## src/rtl/usb_rx_bit_decoder.sv

```systemverilog
// USB full-speed RX front end: pin sync, bit-timing recovery, NRZI decode, bit unstuffing.
// Optional `EDGE_RESYNC_EN: every line transition in ACTIVE/EOP_WAIT realigns the bit timer.
module usb_rx_bit_decoder #(
  parameter int CLKS_PER_BIT = 8,
  parameter int SAMPLE_PHASE = 3,
  parameter int STUFF_LEN    = 6
) (
  input  logic       clk,
  input  logic       n_rst,
  input  logic       d_plus,
  input  logic       d_minus,
  output logic       d_sent,
  output logic       shift_enable,
  output logic       byte_received,
  output logic       eop,
  output logic       stuff_err,
  output logic       rx_active,
  output logic [1:0] o_dbg_state
);
  localparam int TW = (CLKS_PER_BIT > 1) ? $clog2(CLKS_PER_BIT) : 1;
  localparam int OW = $clog2(STUFF_LEN + 1);
  localparam logic [TW-1:0] L_TMAX   = TW'(CLKS_PER_BIT - 1);
  localparam logic [TW-1:0] L_SAMPLE = TW'(SAMPLE_PHASE);
  localparam logic [TW-1:0] L_TONE   = TW'(1);
  localparam logic [OW-1:0] L_STUFF  = OW'(STUFF_LEN);

  typedef enum logic [1:0] {
    ST_IDLE     = 2'd0,
    ST_ACTIVE   = 2'd1,
    ST_EOP_WAIT = 2'd2
  } state_t;

  logic          r_dp_meta, r_dp_s, r_dm_meta, r_dm_s, r_dp_d;
  state_t        r_state, w_state_nxt;
  logic [TW-1:0] r_timer, w_timer_nxt;
  logic          r_prev, w_prev_nxt, w_prev_cur;
  logic [OW-1:0] r_ones, w_ones_nxt, w_ones_cur;
  logic [2:0]    r_bitcnt, w_bitcnt_nxt, w_bitcnt_cur;
  logic          r_rx_active, w_rx_active_nxt;
  logic          r_byte_received, w_br_nxt;
  logic          w_edge, w_sample, w_se0, w_j, w_k;
  logic          w_decode, w_restart, w_bit, w_shift, w_eop, w_stuff_err;

  assign w_edge   = (r_dp_s != r_dp_d);
  assign w_sample = (r_state != ST_IDLE) && (r_timer == L_SAMPLE);
  assign w_se0    = !r_dp_s && !r_dm_s;
  assign w_j      =  r_dp_s && !r_dm_s;
  assign w_k      = !r_dp_s &&  r_dm_s;

  always_comb begin
    w_state_nxt     = r_state;
    w_timer_nxt     = r_timer;
    w_prev_nxt      = r_prev;
    w_ones_nxt      = r_ones;
    w_bitcnt_nxt    = r_bitcnt;
    w_rx_active_nxt = r_rx_active;
    w_br_nxt        = 1'b0;
    w_decode        = 1'b0;
    w_restart       = 1'b0;
    w_bit           = 1'b0;
    w_shift         = 1'b0;
    w_eop           = 1'b0;
    w_stuff_err     = 1'b0;

    if (r_state != ST_IDLE) begin
      w_timer_nxt = (r_timer == L_TMAX) ? '0 : r_timer + L_TONE;
`ifdef EDGE_RESYNC_EN
      if (w_edge) w_timer_nxt = L_TONE;
`endif
    end

    case (r_state)
      ST_IDLE: begin
        w_timer_nxt = '0;
        if (w_edge && !r_dp_s) begin
          w_state_nxt     = ST_ACTIVE;
          w_rx_active_nxt = 1'b1;
          w_bitcnt_nxt    = '0;
          w_ones_nxt      = '0;
          w_prev_nxt      = 1'b1;
          w_timer_nxt     = L_TONE;
        end
      end
      ST_ACTIVE: begin
        if (w_sample) begin
          if (w_se0) begin
            w_eop        = 1'b1;
            w_bitcnt_nxt = '0;
            w_state_nxt  = ST_EOP_WAIT;
          end else begin
            w_decode = 1'b1;
          end
        end
      end
      ST_EOP_WAIT: begin
        if (w_sample) begin
          if (w_j) begin
            w_state_nxt     = ST_IDLE;
            w_rx_active_nxt = 1'b0;
            w_timer_nxt     = '0;
          end else if (w_k) begin
            // A K here opens a new packet; decode it against a fresh J reference.
            w_state_nxt = ST_ACTIVE;
            w_decode    = 1'b1;
            w_restart   = 1'b1;
          end
        end
      end
      default: w_state_nxt = ST_IDLE;
    endcase

    w_prev_cur   = w_restart ? 1'b1 : r_prev;
    w_ones_cur   = w_restart ? '0   : r_ones;
    w_bitcnt_cur = w_restart ? '0   : r_bitcnt;

    if (w_decode) begin
      w_bit      = (r_dp_s == w_prev_cur);
      w_prev_nxt = r_dp_s;
      if (w_ones_cur == L_STUFF) begin
        // Stuffed position: a 0 is expected and discarded; a 1 is a violation.
        w_ones_nxt  = '0;
        w_stuff_err = w_bit;
      end else begin
        w_shift      = 1'b1;
        w_ones_nxt   = w_bit ? w_ones_cur + 1'b1 : '0;
        w_bitcnt_nxt = w_bitcnt_cur + 3'd1;
        w_br_nxt     = (w_bitcnt_cur == 3'd7);
      end
    end
  end

  always_ff @(posedge clk or negedge n_rst) begin
    if (!n_rst) begin
      r_dp_meta       <= 1'b1;
      r_dp_s          <= 1'b1;
      r_dm_meta       <= 1'b0;
      r_dm_s          <= 1'b0;
      r_dp_d          <= 1'b1;
      r_state         <= ST_IDLE;
      r_timer         <= '0;
      r_prev          <= 1'b1;
      r_ones          <= '0;
      r_bitcnt        <= '0;
      r_rx_active     <= 1'b0;
      r_byte_received <= 1'b0;
    end else begin
      r_dp_meta       <= d_plus;
      r_dp_s          <= r_dp_meta;
      r_dm_meta       <= d_minus;
      r_dm_s          <= r_dm_meta;
      r_dp_d          <= r_dp_s;
      r_state         <= w_state_nxt;
      r_timer         <= w_timer_nxt;
      r_prev          <= w_prev_nxt;
      r_ones          <= w_ones_nxt;
      r_bitcnt        <= w_bitcnt_nxt;
      r_rx_active     <= w_rx_active_nxt;
      r_byte_received <= w_br_nxt;
    end
  end

  assign d_sent        = w_shift & w_bit;
  assign shift_enable  = w_shift;
  assign eop           = w_eop;
  assign stuff_err     = w_stuff_err;
  assign byte_received = r_byte_received;
  assign rx_active     = r_rx_active;
  assign o_dbg_state   = r_state;

endmodule
```

## config.mk

```make
export PLATFORM = asap7
export DESIGN_NAME = usb_rx_bit_decoder
export DESIGN_NICKNAME = d
export VERILOG_FILES = /design/src/rtl/usb_rx_bit_decoder.sv
export SDC_FILE = /design/constraint.sdc
export NUM_CORES = 1
export LEC_CHECK = 0
export BUFFER_PORTS_ARGS = -buffer_cell BUFx2_ASAP7_75t_R
export CAP_MARGIN = 25
export CELL_PAD_IN_SITES_DETAIL_PLACEMENT = 1
export CELL_PAD_IN_SITES_GLOBAL_PLACEMENT = 1
export CORE_MARGIN = 0.75
export CORE_UTILIZATION = 52
export CORNER = TC
export CTS_BUF_LIST = BUFx4_ASAP7_75t_R
export CTS_CLUSTER_DIAMETER = 5
export DETAILED_ROUTE_END_ITERATION = 16
export PLACE_DENSITY_LB_ADDON = 0.2
export SLEW_MARGIN = 5
export SYNTH_ARGS = -nofsm -noshare
export SYNTH_HDL_FRONTEND = slang
export SYNTH_SLANG_ARGS = --single-unit
export TNS_END_PERCENT = 100
```

## constraint.sdc

```tcl
# times in ps, capacitances in fF
create_clock -name clk -period 627 [get_ports clk]
set_input_delay 125.4 -clock clk [delete_from_list [all_inputs] [get_ports clk]]
set_output_delay 125.4 -clock clk [all_outputs]
set_load 5 [all_outputs]
```

## asap7_excerpts/config.mk

```make
# Excerpt of asap7/config.mk
# The design's config.mk overrides what is set with ?=.
export DONT_USE_CELLS          = *x1p*_ASAP7* *xp*_ASAP7*
export DONT_USE_CELLS          += SDF* ICG*
export MIN_ROUTING_LAYER       ?= M2
export MIN_CLK_ROUTING_LAYER   ?= M4
export MAX_ROUTING_LAYER       ?= M7
```

## asap7_excerpts/tech.lef

```lef
# Excerpt of asap7/lef/asap7_tech_1x_201209.lef
LAYER M1
  TYPE ROUTING ;
  DIRECTION VERTICAL ;
  PITCH 0.036 ;
  WIDTH 0.018 ;
END M1
LAYER M2
  TYPE ROUTING ;
  DIRECTION HORIZONTAL ;
  WIDTH 0.018 ;
  PITCH 0.045 0.036 ;
END M2
LAYER M3
  TYPE ROUTING ;
  DIRECTION VERTICAL ;
  PITCH 0.036 ;
  WIDTH 0.018 ;
END M3
LAYER M4
  TYPE ROUTING ;
  DIRECTION HORIZONTAL ;
  PITCH 0.048 ;
  WIDTH 0.024 ;
END M4
LAYER M5
  TYPE ROUTING ;
  DIRECTION VERTICAL ;
  PITCH 0.048 ;
  WIDTH 0.024 ;
END M5
LAYER M6
  TYPE ROUTING ;
  DIRECTION HORIZONTAL ;
  PITCH 0.064 ;
  WIDTH 0.032 ;
END M6
LAYER M7
  TYPE ROUTING ;
  DIRECTION VERTICAL ;
  PITCH 0.064 ;
  WIDTH 0.032 ;
  TYPE ROUTING ;
  DIRECTION VERTICAL ;
END M7
# Excerpt of asap7/lef/asap7sc7p5t_28_R_1x_220121a.lef
SITE asap7sc7p5t
  CLASS CORE ;
  SIZE 0.054 BY 0.270 ;
END asap7sc7p5t
```

## asap7_excerpts/setRC.tcl

```tcl
# Excerpt of asap7/setRC.tcl
# Resistance in kohm and capacitance in fF, per um of wire. Final timing uses extracted values instead.
set_layer_rc -layer M2 -resistance 4.62311E-02 -capacitance 1.84542E-01
set_layer_rc -layer M3 -resistance 3.63251E-02 -capacitance 1.53955E-01
set_layer_rc -layer M4 -resistance 2.03083E-02 -capacitance 1.89434E-01
set_layer_rc -layer M5 -resistance 1.93005E-02 -capacitance 1.71593E-01
set_layer_rc -layer M6 -resistance 1.18619E-02 -capacitance 1.76146E-01
set_layer_rc -layer M7 -resistance 1.25311E-02 -capacitance 1.47030E-01
set_wire_rc -signal -resistance 3.23151E-02 -capacitance 1.73323E-01
set_wire_rc -clock -resistance 5.13971E-02 -capacitance 1.44549E-01
```

## asap7_excerpts/cells.lib

```liberty
/* An excerpt, not the whole library; the values are those that the flow read. Cells: for some kinds
   of gate, the type with the most total area after synthesis of the first run. Some cells of the
   worst setup path after layout of the first run are included. Delay tables are given for some arcs
   of that path, cut to the rows and columns near its slews and loads. Where several tables fit an
   arc's edges, the slowest sets its delay; tables that set no delay on this path are left out.
   Further tables are examples, with their first few index points only. All files have the units and
   conditions of the first. Everything else is left out. */
/* asap7/lib/NLDM/asap7sc7p5t_AO_RVT_TT_nldm_211120.lib.gz */
library (asap7sc7p5t_AO_RVT_TT_nldm_211120) {
  delay_model : table_lookup;
  capacitive_load_unit (1,ff);
  leakage_power_unit : "1pW";
  time_unit : "1ps";
  voltage_unit : "1V";
  input_threshold_pct_fall : 50;
  input_threshold_pct_rise : 50;
  nom_temperature : 25;
  nom_voltage : 0.7;
  output_threshold_pct_fall : 50;
  output_threshold_pct_rise : 50;
  slew_lower_threshold_pct_fall : 10;
  slew_lower_threshold_pct_rise : 10;
  slew_upper_threshold_pct_fall : 90;
  slew_upper_threshold_pct_rise : 90;
  operating_conditions (PVT_0P7V_25C) {
    process : 1;
    temperature : 25;
    voltage : 0.7;
  }
  cell (AO21x1_ASAP7_75t_R) {
    area : 0.08748;
    leakage_power () {
      value : 121.333;
    }
    pin (Y) {
      direction : output;
      function : "(A1 * A2) + (B)";
      max_capacitance : 46.08;
    }
    pin (A1) {
      direction : input;
      capacitance : 0.556025;
    }
    pin (A2) {
      direction : input;
      capacitance : 0.57002;
    }
    pin (B) {
      direction : input;
      capacitance : 0.570737;
    }
  }
}
/* asap7/lib/NLDM/asap7sc7p5t_INVBUF_RVT_TT_nldm_220122.lib.gz */
library (asap7sc7p5t_INVBUF_RVT_TT_nldm_211120) {
  lu_table_template (delay_template_7x7_x1) {
    variable_1 : input_net_transition;
    variable_2 : total_output_net_capacitance;
  }
  cell (BUFx2_ASAP7_75t_R) {
    area : 0.0729;
    pin (Y) {
      direction : output;
      function : "A";
      max_capacitance : 92.16;
      timing () {
        related_pin : "A";
        timing_sense : positive_unate;
        timing_type : combinational;
        cell_rise (delay_template_7x7_x1) {
          index_1 ("5, 10");
          index_2 ("1.44, 2.88, 5.76");
          values ( \
            "17.1391, 20.4947, 26.5415", \
            "18.9382, 22.2233, 28.3809" \
          );
        }
      }
    }
    pin (A) {
      direction : input;
      capacitance : 0.534279;
    }
  }
  cell (INVx1_ASAP7_75t_R) {
    area : 0.04374;
    leakage_power () {
      value : 51.1588;
    }
    pin (Y) {
      direction : output;
      function : "!A";
      max_capacitance : 46.08;
    }
    pin (A) {
      direction : input;
      capacitance : 0.619928;
    }
  }
  cell (INVx8_ASAP7_75t_R) {
    area : 0.1458;
    pin (Y) {
      direction : output;
      function : "!A";
      max_capacitance : 368.64;
      timing () {
        related_pin : "A";
        timing_sense : negative_unate;
        timing_type : combinational;
        cell_rise (delay_template_7x7_x1) {
          index_1 ("80, 160, 320");
          index_2 ("5.76, 11.52");
          values ( \
            "20.4107, 27.5609", \
            "27.4588, 37.3841", \
            "37.3499, 50.9931" \
          );
        }
      }
    }
    pin (A) {
      direction : input;
      capacitance : 4.61057;
    }
  }
}
/* asap7/lib/NLDM/asap7sc7p5t_OA_RVT_TT_nldm_211120.lib.gz */
library (asap7sc7p5t_OA_RVT_TT_nldm_211120) {
  lu_table_template (delay_template_7x7_x1) {
    variable_1 : input_net_transition;
    variable_2 : total_output_net_capacitance;
  }
  cell (OA211x2_ASAP7_75t_R) {
    area : 0.11664;
    pin (Y) {
      direction : output;
      function : "(A1 * B * C) + (A2 * B * C)";
      max_capacitance : 92.16;
      timing () {
        related_pin : "B";
        timing_sense : positive_unate;
        timing_type : combinational;
        when : "(A1 * !A2 * C)";
        cell_rise (delay_template_7x7_x1) {
          index_1 ("20, 40");
          index_2 ("2.88, 5.76");
          values ( \
            "34.6914, 41.607", \
            "39.3389, 46.2939" \
          );
        }
      }
    }
    pin (A1) {
      direction : input;
      capacitance : 0.488092;
    }
    pin (A2) {
      direction : input;
      capacitance : 0.516908;
    }
    pin (B) {
      direction : input;
      capacitance : 0.393812;
    }
    pin (C) {
      direction : input;
      capacitance : 0.404454;
    }
  }
}
/* asap7/lib/NLDM/asap7sc7p5t_SEQ_RVT_TT_nldm_220123.lib */
library (asap7sc7p5t_SEQ_RVT_TT_nldm_220123) {
  lu_table_template (delay_template_7x7) {
    variable_1 : input_net_transition;
    variable_2 : total_output_net_capacitance;
  }
  power_lut_template (passive_power_template_7x1) {
    variable_1 : input_transition_time;
  }
  cell (DFFASRHQNx1_ASAP7_75t_R) {
    area : 0.37908;
    leakage_power () {
      value : 288.555;
    }
    pin (QN) {
      direction : output;
      function : "IQN";
      max_capacitance : 46.08;
      timing () {
        related_pin : "CLK";
        timing_sense : non_unate;
        timing_type : rising_edge;
        cell_fall (delay_template_7x7) {
          index_1 ("10, 20, 40");
          index_2 ("5.76, 11.52");
          values ( \
            "82.3745, 103.994", \
            "85.7377, 107.359", \
            "91.4094, 113.046" \
          );
        }
      }
    }
    pin (CLK) {
      direction : input;
      capacitance : 0.462899;
      internal_power () {
        when : "(!D * !RESETN * !SETN * !QN)";
        rise_power (passive_power_template_7x1) {
          index_1 ("5, 10, 20");
          values ( \
            "0.267014, 0.264108, 0.259228" \
          );
        }
      }
    }
    pin (D) {
      direction : input;
      capacitance : 0.561679;
    }
    pin (RESETN) {
      direction : input;
      capacitance : 0.73979;
    }
    pin (SETN) {
      direction : input;
      capacitance : 1.07945;
    }
    ff (IQN,IQNN) {
      clear : "!SETN";
      clocked_on : "CLK";
      next_state : "!D";
      preset : "!RESETN";
    }
  }
}
/* asap7/lib/NLDM/asap7sc7p5t_SIMPLE_RVT_TT_nldm_211120.lib.gz */
library (asap7sc7p5t_SIMPLE_RVT_TT_nldm_211120) {
  lu_table_template (delay_template_7x7_x1) {
    variable_1 : input_net_transition;
    variable_2 : total_output_net_capacitance;
  }
  cell (AND2x2_ASAP7_75t_R) {
    area : 0.08748;
    leakage_power () {
      value : 149.786;
    }
    pin (Y) {
      direction : output;
      function : "(A * B)";
      max_capacitance : 92.16;
    }
    pin (A) {
      direction : input;
      capacitance : 0.483326;
    }
    pin (B) {
      direction : input;
      capacitance : 0.526322;
    }
  }
  cell (AND2x4_ASAP7_75t_R) {
    area : 0.1458;
    pin (Y) {
      direction : output;
      function : "(A * B)";
      max_capacitance : 184.32;
      timing () {
        related_pin : "A";
        timing_sense : positive_unate;
        timing_type : combinational;
        cell_rise (delay_template_7x7_x1) {
          index_1 ("10, 20, 40");
          index_2 ("2.88, 5.76");
          values ( \
            "20.2724, 23.8726", \
            "22.5396, 26.1256", \
            "26.273, 29.9718" \
          );
        }
      }
    }
    pin (A) {
      direction : input;
      capacitance : 1.02282;
    }
    pin (B) {
      direction : input;
      capacitance : 0.986417;
    }
  }
  cell (AND3x2_ASAP7_75t_R) {
    area : 0.10206;
    pin (Y) {
      direction : output;
      function : "(A * B * C)";
      max_capacitance : 92.16;
      timing () {
        related_pin : "B";
        timing_sense : positive_unate;
        timing_type : combinational;
        cell_rise (delay_template_7x7_x1) {
          index_1 ("20, 40");
          index_2 ("5.76, 11.52");
          values ( \
            "42.6091, 54.9426", \
            "47.0362, 59.3252" \
          );
        }
      }
    }
    pin (A) {
      direction : input;
      capacitance : 0.590458;
    }
    pin (B) {
      direction : input;
      capacitance : 0.550805;
    }
    pin (C) {
      direction : input;
      capacitance : 0.584114;
    }
  }
}
```

Word level (Yosys, flattened, before mapping)
Cells that the tools add are included.
{ "op_classes": {"n_addsub": 3, "eq_ne": 14, "muxes": 50, "n_bitwise": 1, "reduce_logical": 15} }
{ "ops": {"columns": ["cell", "n"], "rows": [
  ["$mux 3", 16],
  ["$mux 1", 23],
  ["$mux 2", 6],
  ["$pmux 3 s2", 2],
  ["$ne 2x2->1 const B", 5],
  ["$add 3x1->3 const B", 3],
  ["$eq 3x3->1 const B", 3],
  ["$reduce_bool 2->1", 4],
  ["$pmux 2 s3", 1],
  ["$logic_and 1x1->1", 5],
  ["$reduce_and 5->1", 1],
  ["$pmux 1 s2", 2],
  ["$reduce_and 4->1", 1],
  ["$eq 3x2->1 const B", 1],
  ["$ne 3x3->1 const B", 1],
  ["$eq 2x1->1 const B", 1],
  ["$eq 2x2->1 const B", 1],
  ["$logic_not 1->1", 2],
  ["$logic_not 2->1", 1],
  ["$reduce_and 2->1", 1],
  ["$and 1x1->1", 1],
  ["$eq 1x1->1", 1],
  ["$ne 1x1->1", 1]
]} }
{ "word_totals": {"ff_bits": 19, "inputBits": 4, "out_inout_bits": 8} }

Depth between registers and ports, before layout
Gate-level depths: netlist of the first run.
{ "logic_depth": {"depth_word": 11, "ltp_mapped": 6, "mapped_depth_nobuf": 5} }

Worst setup path after synthesis of the first run
No wires, ideal clock.
{ "synth_timing": {"path_type": "register to output", "startpoint": "register r_state[1], in the netlist o_dbg_state[1]", "endpoint": "output shift_enable", "arrival_ps": 222.4, "t_required_ps": 501.6, "slack_ps": 279.2, "stages_incl_launch_ff": 5, "path_buffers": 0, "path_cell_list": "DFFASRHQNx1 -> INVx1 -> AND4x2 -> AO21x2 -> AND2x2"} }
{ "synth_between": {"elab_chain_len": 8, "word_cells_on_any_way": 12} }
{ "synth_lines": {"columns": ["item", "line_no", "rtl"], "rows": [
  ["from (decl)", "34", "state_t r_state, w_state_nxt;"],
  ["from (signal assigned)", "152", "r_state <= w_state_nxt;"],
  ["$reduce_bool 2->1", "45", "assign w_sample = (r_state != ST_IDLE) && (r_timer == L_SAMPLE);"],
  ["$logic_and 1x1->1", "45", null],
  ["$mux 1", "96", "if (w_sample) begin"],
  ["$mux 1", "72", "case (r_state)"],
  ["$mux 3", "113", "w_ones_cur = w_restart ? '0 : r_ones;"],
  ["$eq 3x3->1", "119", "if (w_ones_cur == L_STUFF) begin"],
  ["$mux 1", "119", null],
  ["$mux 1 *", "116", "if (w_decode) begin"],
  ["to (decl)", "13", "output logic shift_enable,"]
]} }
Every way passes the cells marked *; elsewhere a longest branch is shown, timed or not.

Worst setup path in the final report of the first run
{ "layout_timing": {"startpoint": "register r_state[0], in the netlist o_dbg_state[0]", "endpoint": "output d_sent"} }
{ "layout_between": {"elab_chain_len": 9, "word_cells_on_any_way": 16} }
{ "layout_lines": {"columns": ["item", "line_no", "rtl"], "rows": [
  ["$reduce_bool 2->1", "45", null],
  ["$logic_and 1x1->1", "45", null],
  ["$mux 1", "96", null],
  ["$mux 1", "72", null],
  ["$mux 3", "113", null],
  ["$eq 3x3->1", "119", null],
  ["$mux 1", "119", null],
  ["$mux 1", "116", null],
  ["$and 1x1->1 *", "162", "assign d_sent = w_shift & w_bit;"],
  ["to (decl)", "12", "output logic d_sent,"]
]} }
Marks and branches as above.

Cells and area after synthesis of the first run, for the excerpt's cell types
{ "synth_cells_by_type": {"columns": ["cell_type", "n", "total_area_um2"], "rows": [
  ["DFFASRHQNx1", 19, 7.203],
  ["AND2x2", 7, 0.612],
  ["INVx1", 14, 0.612],
  ["AO21x1", 6, 0.525],
  ["OA211x2", 3, 0.350],
  ["AND2x4", 2, 0.292],
  ["INVx8", 1, 0.146],
  ["AND3x2", 1, 0.102],
  ["types not in the excerpt (24)", 47, 5.147],
  ["all cells", 100, 14.988]
]} }

Slew, load and delay along the final worst setup path of the first run
Extracted parasitics: loads include the wires, and delays are computed at the effective capacitance, not at the whole load.
{ "layout_launch": {"path_type": "register to output", "launch_clk_at_ps": 51.4} }
{ "layout_path_arcs": {"columns": ["cell_type", "arc", "edges", "wire_delay_in_ps", "in_slew_ps", "fanout", "output_load_fF", "arc_delay_ps"], "rows": [
  ["DFFASRHQNx1", "CLK -> QN", "rise -> fall", 0.0, 21.3, 6, 9.64, 100.0],
  ["INVx8", "A -> Y", "fall -> rise", 1.2, 85.9, 7, 4.76, 19.5],
  ["OA211x2", "B -> Y", "rise -> rise", 0.2, 23.0, 5, 3.76, 37.2],
  ["AND3x2", "B -> Y", "rise -> rise", 0.6, 25.6, 10, 6.85, 46.0],
  ["AND2x4", "A -> Y", "rise -> rise", 0.4, 38.7, 2, 1.31, 24.0],
  ["BUFx2", "A -> Y", "rise -> rise", 0.1, 8.8, 1, 5.17, 26.4]
]} }
{ "layout_path_end": {"arrival_ps": 307.6, "t_required_ps": 501.6, "slack_ps": 194.0} }

==> impl_metrics.csv, run 1 <==
group,metric,value,unit
power,power_density,8862,nW/um2
logic_synthesis,synthFlopType,"DFFASRHQNx1",
worst_setup_path,critPathMaxFanout,10,
drt,wl_m2,98,um
drt,drc,0,
timing,finalSetupTns,0,ps
power,power.leakage,0.01227,uW
worst_setup_path,crit_start,"o_dbg_state[0]$_DFFE_PN0P_",
clock_network,cts_tree,"done",
drt,drt_iter0_drc,34,
logic_synthesis,netlist_area,14.99,um2
drt,ant_nets,0,
logic_synthesis,synthArstFlopShare,100.0,%
floorplan,start_util,54.65,%
logic_synthesis,synthXorXnorAreaFrac,2.140,%
timing,post-route-min-period,433.0,ps
floorplan,boundaryPins,12,
timing,maxSlewHeadroom,68.68,%
placed_design,dp_slack,255.2,ps
placed_design,dp_hpwl,219.8,um
drt,wl,281,um
worst_setup_path,r2r.worst_path.cells,5,
logic_synthesis,synth_simple_gate_area_share,21.50,%
timing,skew,3.162,ps
timing,hold_viol_final,0,
cells_and_area,final_cells,169,
logic_synthesis,synth-compound-area-share,19.65,%
worst_setup_path,r2r_end,"r_ones[1]$_DFFE_PN0P_",
clock_network,cts_made_buffers,3,
worst_setup_path,critPathLaunchType,"flip-flop",
clock_network,cts_max_path_buffers,2,
cells_and_area,area_growth,18.00,%
clock_network,postCtsSetupBuffers,0,
worst_setup_path,path_cells,"INVx8 -> OA211x2 -> AND3x2 -> AND2x4 -> BUFx2",
worst_setup_path,cp.arrival,308,ps
floorplan,core_area,27.43,um2
worst_setup_path,rrSetupSlack,350,ps
run_status,status,"finished clean",
cells_and_area,antenna_cells,0,
drt,wl_m4,23,um
worst_setup_path,slowest_stage,"DFFASRHQNx1",
min_path,hold_path_class,"reg2reg",
floorplan,die-area,47.17,um2
logic_synthesis,synth_seq_area_share,48.05,%
worst_setup_path,path_delay_family,"flip-flops",
worst_setup_path,r2r-start,"o_dbg_state[0]$_DFFE_PN0P_",
timing,worst_pin_slew,100.2,ps
drt,vias,1034,
logic_synthesis,synthCells,100,
min_path,worstHoldEndpoint,"r_dp_s$_DFF_PN1_",
logic_synthesis,ys_top_cells_by_area,"DFFASRHQNx1 (48%), AND2x2 (4.1%), INVx1 (4.1%), AO21x1 (3.5%), NOR2x1 (3.5%)",
logic_synthesis,synth_comb_area_leader,"simple AND/OR/NAND/NOR gates",
logic_synthesis,synth_fa_ha_area_share,0,%
cells_and_area,layout-drive-gt1-share,32.06,%
cells_and_area,nets,136,
flow_run,drv_cap,0,
placed_design,port_buffers,11,
grt,grt_max_degree,20,
timing,finalCritPeriodShare,69.07,%
placed_design,place_congestion,0.4845,
clock_network,cts-resized-gates,0,
worst_setup_path,slowest_delay,100,ps
timing,fmax,2309,MHz
grt,grt_pass1_wl,501,um
grt,globalRouteOverflowTotal,0,
floorplan,fp-row-count,19,
worst_setup_path,crit_path_end_kind,"primary output",
worst_setup_path,path_buf_inv,2,
clock_network,h-tree-depth,1,
timing,setup_viol,0,
timing,worst_hold_slack,48.61,ps
placed_design,placedCellCount,165,
clock_network,clk_pin_slew,21,ps
drt,first_pass_iters,2,
grt,grt_use_total,8.189,%
clock_network,cts_root_buf,"BUFx4",
logic_synthesis,synth-seq-cells,19,
floorplan,dieHeight,6.868,um
logic_synthesis,ys_warn_count,1,
drt,wl_m3,154,um
floorplan,die_w,6.868,um
min_path,hold_depth,1,
timing,worst_slack,194.0,ps
logic_synthesis,avgSynthCellArea,0.1499,um2
timing,rsz0062_at_grt,"no",
clock_network,hold_buffers,0,
power,max-vdd-ir-drop,3.497,mV
worst_setup_path,path_class,"reg2out",
logic_synthesis,synth_area_leader_cell,"DFFASRHQNx1",
clock_network,clock_latency,52,ps
drt,via_per_inst,6.118,
min_path,holdCritStartpoint,"r_dp_meta$_DFF_PN1_",
logic_synthesis,synth_top_area_share,48.05,%
drt,drt-wirelength-per-cell,1.663,um
grt,grt_pass1_vias,1062,
worst_setup_path,required,502,ps
logic_synthesis,yosysUniqueCellTypes,32,
clock_network,clkSinkCount,19,
timing,report.final.slew_viol_count,0,
[power breakdown]
part	switching (uW)	internal (uW)	leakage [uW]
sequential	13.9	45.4	0.00322
combinational	39.0	36.3	0.00858
clock	10.6	11.5	0.000477
total	63.5	93.2	0.0123
[worst max-delay path by stage]
stage / slack (ps) / to / depth (start not counted)
2_1_floorplan: 279 / shift_enable / 4
3_3_place_gp: 260 / d_sent / 5
3_5_place_dp: 255 / d_sent / 5
4_1_cts: 196 / d_sent / 5
5_1_grt: 184 / d_sent / 5
6_report: 194 / d_sent / 5
[per-stage QoR]
stage | area (um2) | power [uW] | util, %
after CTS | 17.69 | 156.6 | 64.49
final | 17.69 | 156.7 | 64.49
after detailed placement | 17.28 | 134.4 | 63.00
after global placement | 17.28 | 131.7 | 63.00
after global routing | 17.69 | 163.4 | 64.49
after floorplan | 15.78 | 127.0 | -
[routing by layer]
metal,GRT usage (%),up-vias,share of wire [%]
M1,-,389,-
M2,18.05,569,35
M3,17.74,66,55
M5,1.964,0,1.4
M7,0,-,0
M4,1.986,10,8.2
M6,0,0,0
[cell usage after synthesis (3+ instances only)]
cell type and n:
AND2x2 7, AND3x1 5, AO21x1 6, AO21x2 3, AO32x1 4, DFFASRHQNx1 19, INVx1 14, NAND2x1 3
NOR2x1 6, OA211x2 3, OR3x1 4
[layout by cell type (no fill, tap or decap)]
cell         Yosys  layout
DFFASRHQNx1     19      19
TIEHIx1          1      19
INVx1           14      14
BUFx2            0      11
AND2x2           7       7
NOR2x1           6       6
AO21x1           6       6
AND3x1           5       5
OR3x1            4       4
AO32x1           4       4
BUFx4            0       4
OA211x2          3       3
AO21x2           3       3
NAND2x1          3       3
AND2x4           2       2
AND4x1           2       2
AOI21x1          2       2
AO221x2          2       2
OA21x2           2       2
INVx8            1       1
INVx4            1       1
AND4x2           1       1
AND3x2           1       1
XNOR2x2          1       1
XOR2x2           1       1
AND5x1           1       1
OAI22x1          1       1
AO22x1           1       1
OAI21x1          1       1
OR2x2            1       1
AO22x2           1       1
OR5x1            1       1
[cell type report]
type,count,area (um2)
Tie cell,19,0.8311
Inverter,16,0.8456
Timing Repair Buffer,11,0.8019
Sequential cell,19,7.203
Clock buffer,4,0.4082
Tap cell,38,1.108
Fill cell,224,9.739
Multi-Input combinational cell,62,6.488
[registers in the layout (all words and copies together), names as in the netlist]
name           count
r_dm_s             1
rx_active          1
o_dbg_state        2
r_prev             1
byte_received      1
r_timer            3
r_dp_d             1
r_dm_meta          1
r_dp_meta          1
r_bitcnt           3
r_ones             3
r_dp_s             1
[cell families (layout without fill, tap and decap cells)]
group	Yosys count	after routing
other	1	19
AOI/OAI and AO/OA	26	26
buffers and inverters	18	31
and+or+nand+nor	34	34
xor gates and xnor gates	2	2
DFF	19	19
Power figures use the tool's default switching activity.
==> run 2, diff against run 1 <==
ABC_AREA = 1   (was unset)
CORE_UTILIZATION = 44   (was 52)
clock period = 350 ps   (was 627 ps; I/O delays follow)
==> impl_metrics.csv, run 2 <==
group,metric,value,unit
cells_and_area,layout-drive-gt1-share,33.72,%
logic_synthesis,synthFlopType,"DFFASRHQNx1",
worst_setup_path,critPathLaunchType,"flip-flop",
cells_and_area,final_cells,216,
flow_run,drv_cap,0,
timing,rsz0062_at_grt,"yes",
logic_synthesis,synth_simple_gate_area_share,24.49,%
cells_and_area,nets,177,
worst_setup_path,critPathMaxFanout,4,
drt,via_per_inst,5.199,
grt,grt_max_degree,20,
clock_network,cts_made_buffers,3,
grt,grt_pass1_vias,1166,
run_status,status,"complete, but fails checks",
logic_synthesis,synthArstFlopShare,100.0,%
run_status,violations,"negative setup slack",
floorplan,start_util,45.49,%
cells_and_area,reg_top3,"r_bitcnt: 3 flops, r_ones: 3 flops, r_timer: 3 flops",
drt,drc,0,
timing,skew,2.572,ps
clock_network,clock_latency,52,ps
drt,wl_m2,111,um
clock_network,cts_max_path_buffers,2,
logic_synthesis,synth_area_leader_cell,"DFFASRHQNx1",
cells_and_area,area_growth,31.39,%
grt,globalRouteOverflowTotal,0,
worst_setup_path,cp.arrival,285,ps
floorplan,fp-row-count,22,
floorplan,boundaryPins,12,
drt,drt-wirelength-per-cell,1.421,um
timing,hold_viol_final,0,
placed_design,dp_hpwl,223,um
timing,finalSetupTns,-5.825,ps
clock_network,cts_tree,"done",
logic_synthesis,synth_common_cells,"INVx1 (21), DFFASRHQNx1 (19), NAND2x1 (15)",
logic_synthesis,yosysUniqueCellTypes,23,
logic_synthesis,synth.most_common_cell,"INVx1",
grt,grt_use_total,6.725,%
timing,report.final.slew_viol_count,0,
drt,wl_m3,177,um
clock_network,h-tree-depth,1,
drt,wl,307,um
logic_synthesis,synth-compound-area-share,20.25,%
placed_design,port_buffers,11,
floorplan,die_w,7.621,um
worst_setup_path,path_class,"reg2out",
logic_synthesis,avgSynthCellArea,0.1374,um2
logic_synthesis,synth_seq_area_share,43.68,%
drt,first_pass_iters,2,
drt,vias,1123,
drt,dr.max_layer_used,"M5",
logic_synthesis,synthXorXnorAreaFrac,3.890,%
timing,post-route-min-period,355.0,ps
timing,worst_pin_slew,90.31,ps
timing,fmax,2817,MHz
cells_and_area,antenna_cells,0,
clock_network,clkSinkCount,19,
grt,grt_pass1_wl,485,um
logic_synthesis,ys_warn_count,1,
placed_design,place_congestion,0.5009,
min_path,hold_path_class,"in2reg",
drt,ant_nets,0,
cells_and_area,utilization,59.77,%
timing,finalCritPeriodShare,101.4,%
floorplan,core_area,36.25,um2
logic_synthesis,synth_fa_ha_area_share,0,%
clock_network,clk_pin_slew,22,ps
cells_and_area,most-common-layout-cells,"INVx1 (19), DFFASRHQNx1 (19), TIEHIx1 (19), BUFx3 (19), NAND2x1 (14)",
logic_synthesis,synth-seq-cells,19,
power,max-vdd-ir-drop,2.898,mV
clock_network,cts_root_buf,"BUFx4",
power,power.leakage,0.01637,uW
logic_synthesis,synth_top_area_share,43.68,%
timing,worst_slack,-5.021,ps
clock_network,hold_buffers,0,
worst_setup_path,required,280,ps
floorplan,dieHeight,7.621,um
logic_synthesis,netlist_area,16.49,um2
timing,maxSlewHeadroom,71.78,%
drt,drt_iter0_drc,12,
logic_synthesis,synthCells,120,
logic_synthesis,synth_comb_area_leader,"simple AND/OR/NAND/NOR gates",
floorplan,die-area,58.08,um2
placed_design,placedCellCount,194,
worst_setup_path,crit_path_end_kind,"primary output",
power,power_density,15010,nW/um2
logic_synthesis,ys_top_cells_by_area,"DFFASRHQNx1 (44%), NAND2x1 (8.0%), AOI21x1 (6.4%), OAI21x1 (6.4%), INVx1 (5.6%)",
timing,setup_viol,2,
drt,wl_m4,12,um
run 2: cell types whose count changed in the layout (fill, tap and decap cells not counted), moves of 5 or more:
cell,previous run,this run
AOI21x1,2,9
BUFx3,0,19
INVx1,14,19
NAND2x1,3,14
OAI21x1,1,9
run 2: worst paths after layout:
path | from | to | slack (ps) | cells after the start
hold / removal | d_plus | r_dp_meta$_DFF_PN1_ | 16 | 1
hold reg to reg | r_dp_meta$_DFF_PN1_ | r_dp_s$_DFF_PN1_ | 47 | 1
min in group asynchronous | n_rst | r_bitcnt[1]$_DFF_PN0_ | 25 | 1
max in group asynchronous | n_rst | r_prev$_DFFE_PN1P_ | 275 | 1
setup reg to reg | o_dbg_state[1]$_DFFE_PN0P_ | r_bitcnt[0]$_DFF_PN0_ | 75 | 9
setup / recovery | o_dbg_state[1]$_DFFE_PN0P_ | stuff_err | -5 | 7
run 2: critical path, cell delays in order, from the launching register on:
cell,delay (ps)
DFFASRHQNx1,78
INVx4,16
NAND2x2,13
NOR2x2,20
AOI21x1,13
XOR2x2,40
AND3x1,27
BUFx3,24
run 2: repair_timing:
action / 4_1_cts / 5_1_grt
gates resized for setup: 6 / 3
endpoints found under the setup margin: 3 / 3
setup buffers: 11 / 7
pin swaps: 4 / 3
run 2: metrics by stage:
stage / total power (uW) / area, um2 / hold WS [ps] / setup WS [ps]
5_1_grt: 339.0 / 21.67 / 14.37 / -11.74
6_report: 325.3 / 21.67 / 16.23 / -5.021
3_3_place_gp: 252.5 / 19.45 / 47.40 / 32.33
2_1_floorplan: 233.2 / 17.28 / 43.33 / 10.34
3_5_place_dp: 255.3 / 19.45 / 48.28 / 29.57
4_1_cts: 311.7 / 20.94 / 16.55 / -9.295
run 2: area by class of cell:
class                      instances  area (um2)
timing repair buffer              30       2.654
fill                             286       14.58
sequential                        19       7.203
multi-input combinational         75       8.077
clock buffer                       3      0.3062
clock inverter                     1     0.05832
tie                               19      0.8311
tap                               44       1.283
inverter                          25       1.254
run 2: metal layers:
metal  GRT usage [%]  vias to the layer above
M7                 0                        -
M6                 0                        0
M5             2.124                        0
M4             1.938                        8
M3             15.40                       31
M2             12.99                      628
M1                 -                      456
run 2: logic make-up after synthesis:
logic type,Yosys count
and+or+nand+nor,41
other,1
DFF,19
AOI/OAI and AO/OA,30
buffers and inverters,25
xor gates and xnor gates,4
run 2: report_power, final:
part	internal, uW	switching, uW
Combinational	84.4	106
Clock	16.3	20.5
Sequential	76.2	21.8
Total	177	148
==> run 3, diff against run 2 <==
CORE_UTILIZATION = 49   (was 44)
clock period = 386 ps   (was 350 ps; I/O delays follow)
==> impl_metrics.csv, run 3 (synthesis gave the netlist of run 2 again) <==
group,metric,value,unit
grt,grt_pass1_wl,509,um
drt,ant_nets,0,
cells_and_area,antenna_cells,0,
worst_setup_path,slowest_delay,85,ps
worst_setup_path,critPathLaunchType,"flip-flop",
drt,wl,318,um
timing,worst_slack,13.21,ps
drt,drc,0,
run_status,status,"finished clean",
drt,first_pass_iters,2,
cells_and_area,layout-drive-gt1-share,29.52,%
cells_and_area,most-common-layout-cells,"INVx1 (21), DFFASRHQNx1 (19), TIEHIx1 (19), NAND2x1 (15), BUFx3 (14)",
worst_setup_path,path_delay_family,"flip-flops",
cells_and_area,nets,171,
timing,finalSetupTns,0,ps
timing,finalCritPeriodShare,96.58,%
worst_setup_path,path_class,"reg2out",
power,power_density,13440,nW/um2
worst_setup_path,crit_path_end_kind,"primary output",
drt,vias,1111,
clock_network,clk_pin_slew,21,ps
min_path,holdCritStartpoint,"d_minus",
clock_network,cts_made_buffers,3,
grt,grt_use_total,8.071,%
placed_design,place_congestion,0.4965,
cells_and_area,register_area,7.203,um2
timing,report.final.slew_viol_count,0,
timing,worst_pin_slew,92.38,ps
grt,grt_pass1_vias,1130,
cells_and_area,layout_commonest_cell,"INVx1",
drt,drt_iter0_drc,19,
clock_network,hold_buffers,0,
floorplan,die-area,53.30,um2
power,power.leakage,0.01496,uW
grt,grt_max_degree,20,
floorplan,core_area,32.76,um2
floorplan,die_w,7.301,um
min_path,hold_path_class,"in2reg",
worst_setup_path,crit_start,"o_dbg_state[0]$_DFFE_PN0P_",
timing,setup_viol,0,
timing,hold_viol_final,0,
floorplan,boundaryPins,12,
grt,busiest_layer,"M3",
floorplan,fp-row-count,21,
floorplan,start_util,50.33,%
clock_network,cts_max_path_buffers,2,
grt,grtUsagem4,2.044,%
worst_setup_path,critPathMaxFanout,5,
timing,fmax,2683,MHz
cells_and_area,final_area,20.86,um2
floorplan,dieHeight,7.301,um
cells_and_area,multi_input_area,8.019,um2
timing,skew,2.451,ps
drt,via_per_inst,5.341,
flow_run,drv_cap,0,
clock_network,clkSinkCount,19,
timing,post-route-min-period,372.8,ps
placed_design,postPlaceCellArea,19.30,um2
clock_network,h-tree-depth,1,
clock_network,cts_root_buf,"BUFx4",
worst_setup_path,rrSetupSlack,102,ps
grt,grtUsagem2,15.09,%
placed_design,port_buffers,11,
placed_design,dp_slack,37.94,ps
cells_and_area,n_fill_cell,262,
worst_setup_path,r2r-start,"o_dbg_state[0]$_DFFE_PN0P_",
worst_setup_path,slowest_stage,"DFFASRHQNx1",
clock_network,cts_tree,"done",
worst_setup_path,required,309,ps
cells_and_area,area_growth,26.53,%
worst_setup_path,cp.arrival,296,ps
worst_setup_path,cpMostUsedCell,"NAND2x2",
cells_and_area,reg_top3,"r_bitcnt: 3 flops, r_ones: 3 flops, r_timer: 3 flops",
power,max-vdd-ir-drop,7.723,mV
placed_design,dp_hpwl,234.2,um
clock_network,clock_latency,51,ps
worst_setup_path,path_buf_inv,2,
grt,globalRoutem3Util,19.42,%
grt,globalRouteOverflowTotal,0,
drt,drt-wirelength-per-cell,1.529,um
worst_setup_path,path_cells,"NAND2x2 -> NOR2x2 -> OAI21x1 -> AOI21x1 -> NAND2x2 -> INVx2 -> BUFx2",
timing,maxSlewHeadroom,71.13,%
## run 3: cell count changes in the layout (fill, tap and decap cells not counted), sizes merged
cell,delta
BUF,-5
INV,-1
## run 3: metal layers
layer / vias up / wire [um]
M7: - / 0
M6: 0 / 0
M5: 0 / 6
M4: 8 / 15
M3: 30 / 188
M2: 629 / 108
M1: 444 / -
## run 3: cell type report
cell class	count	share of cell area (%)
inverters	25	5.870
clock buffers	4	1.957
repair buffers	24	9.364
multi-input cells	75	38.43
well taps	42	5.870
tie cells	19	3.983
flip-flops and latches	19	34.52
## run 3: repair_timing
action,CTS,global route
setup buffers,2,11
resized for setup,0,1
pin swaps,1,3
endpoints found under the hold margin,0,0
setup endpoints to repair,1,3
## run 3: final timing paths
kind | cells past startpoint | endpoint
min in group asynchronous | 1 | r_timer[2]$_DFF_PN0_
worst max register to register | 9 | r_bitcnt[2]$_DFF_PN0_
worst max-delay path | 7 | d_sent
worst min register to register | 1 | r_dm_s$_DFF_PN0_
max in group asynchronous | 1 | r_dp_meta$_DFF_PN1_
worst min-delay path | 1 | r_dm_meta$_DFF_PN0_
## run 3: power breakdown
part	internal [uW]	switching (uW)	total [uW]
combinational	62.3	91.6	154
clock	18.7	17.9	36.6
sequential	69.1	20.9	90.0
## run 3: per-stage QoR
step                power (uW)  utilization (%)  cells  hold WS [ps]
floorplan                211.4                -    138         46.63
global placement         228.4            58.92    191         47.36
detailed placement       232.1            58.92    191         48.59
CTS                      270.2            60.70    197         23.82
global route             292.7            63.68    208         22.48
finish                   280.5            63.68    208         24.50
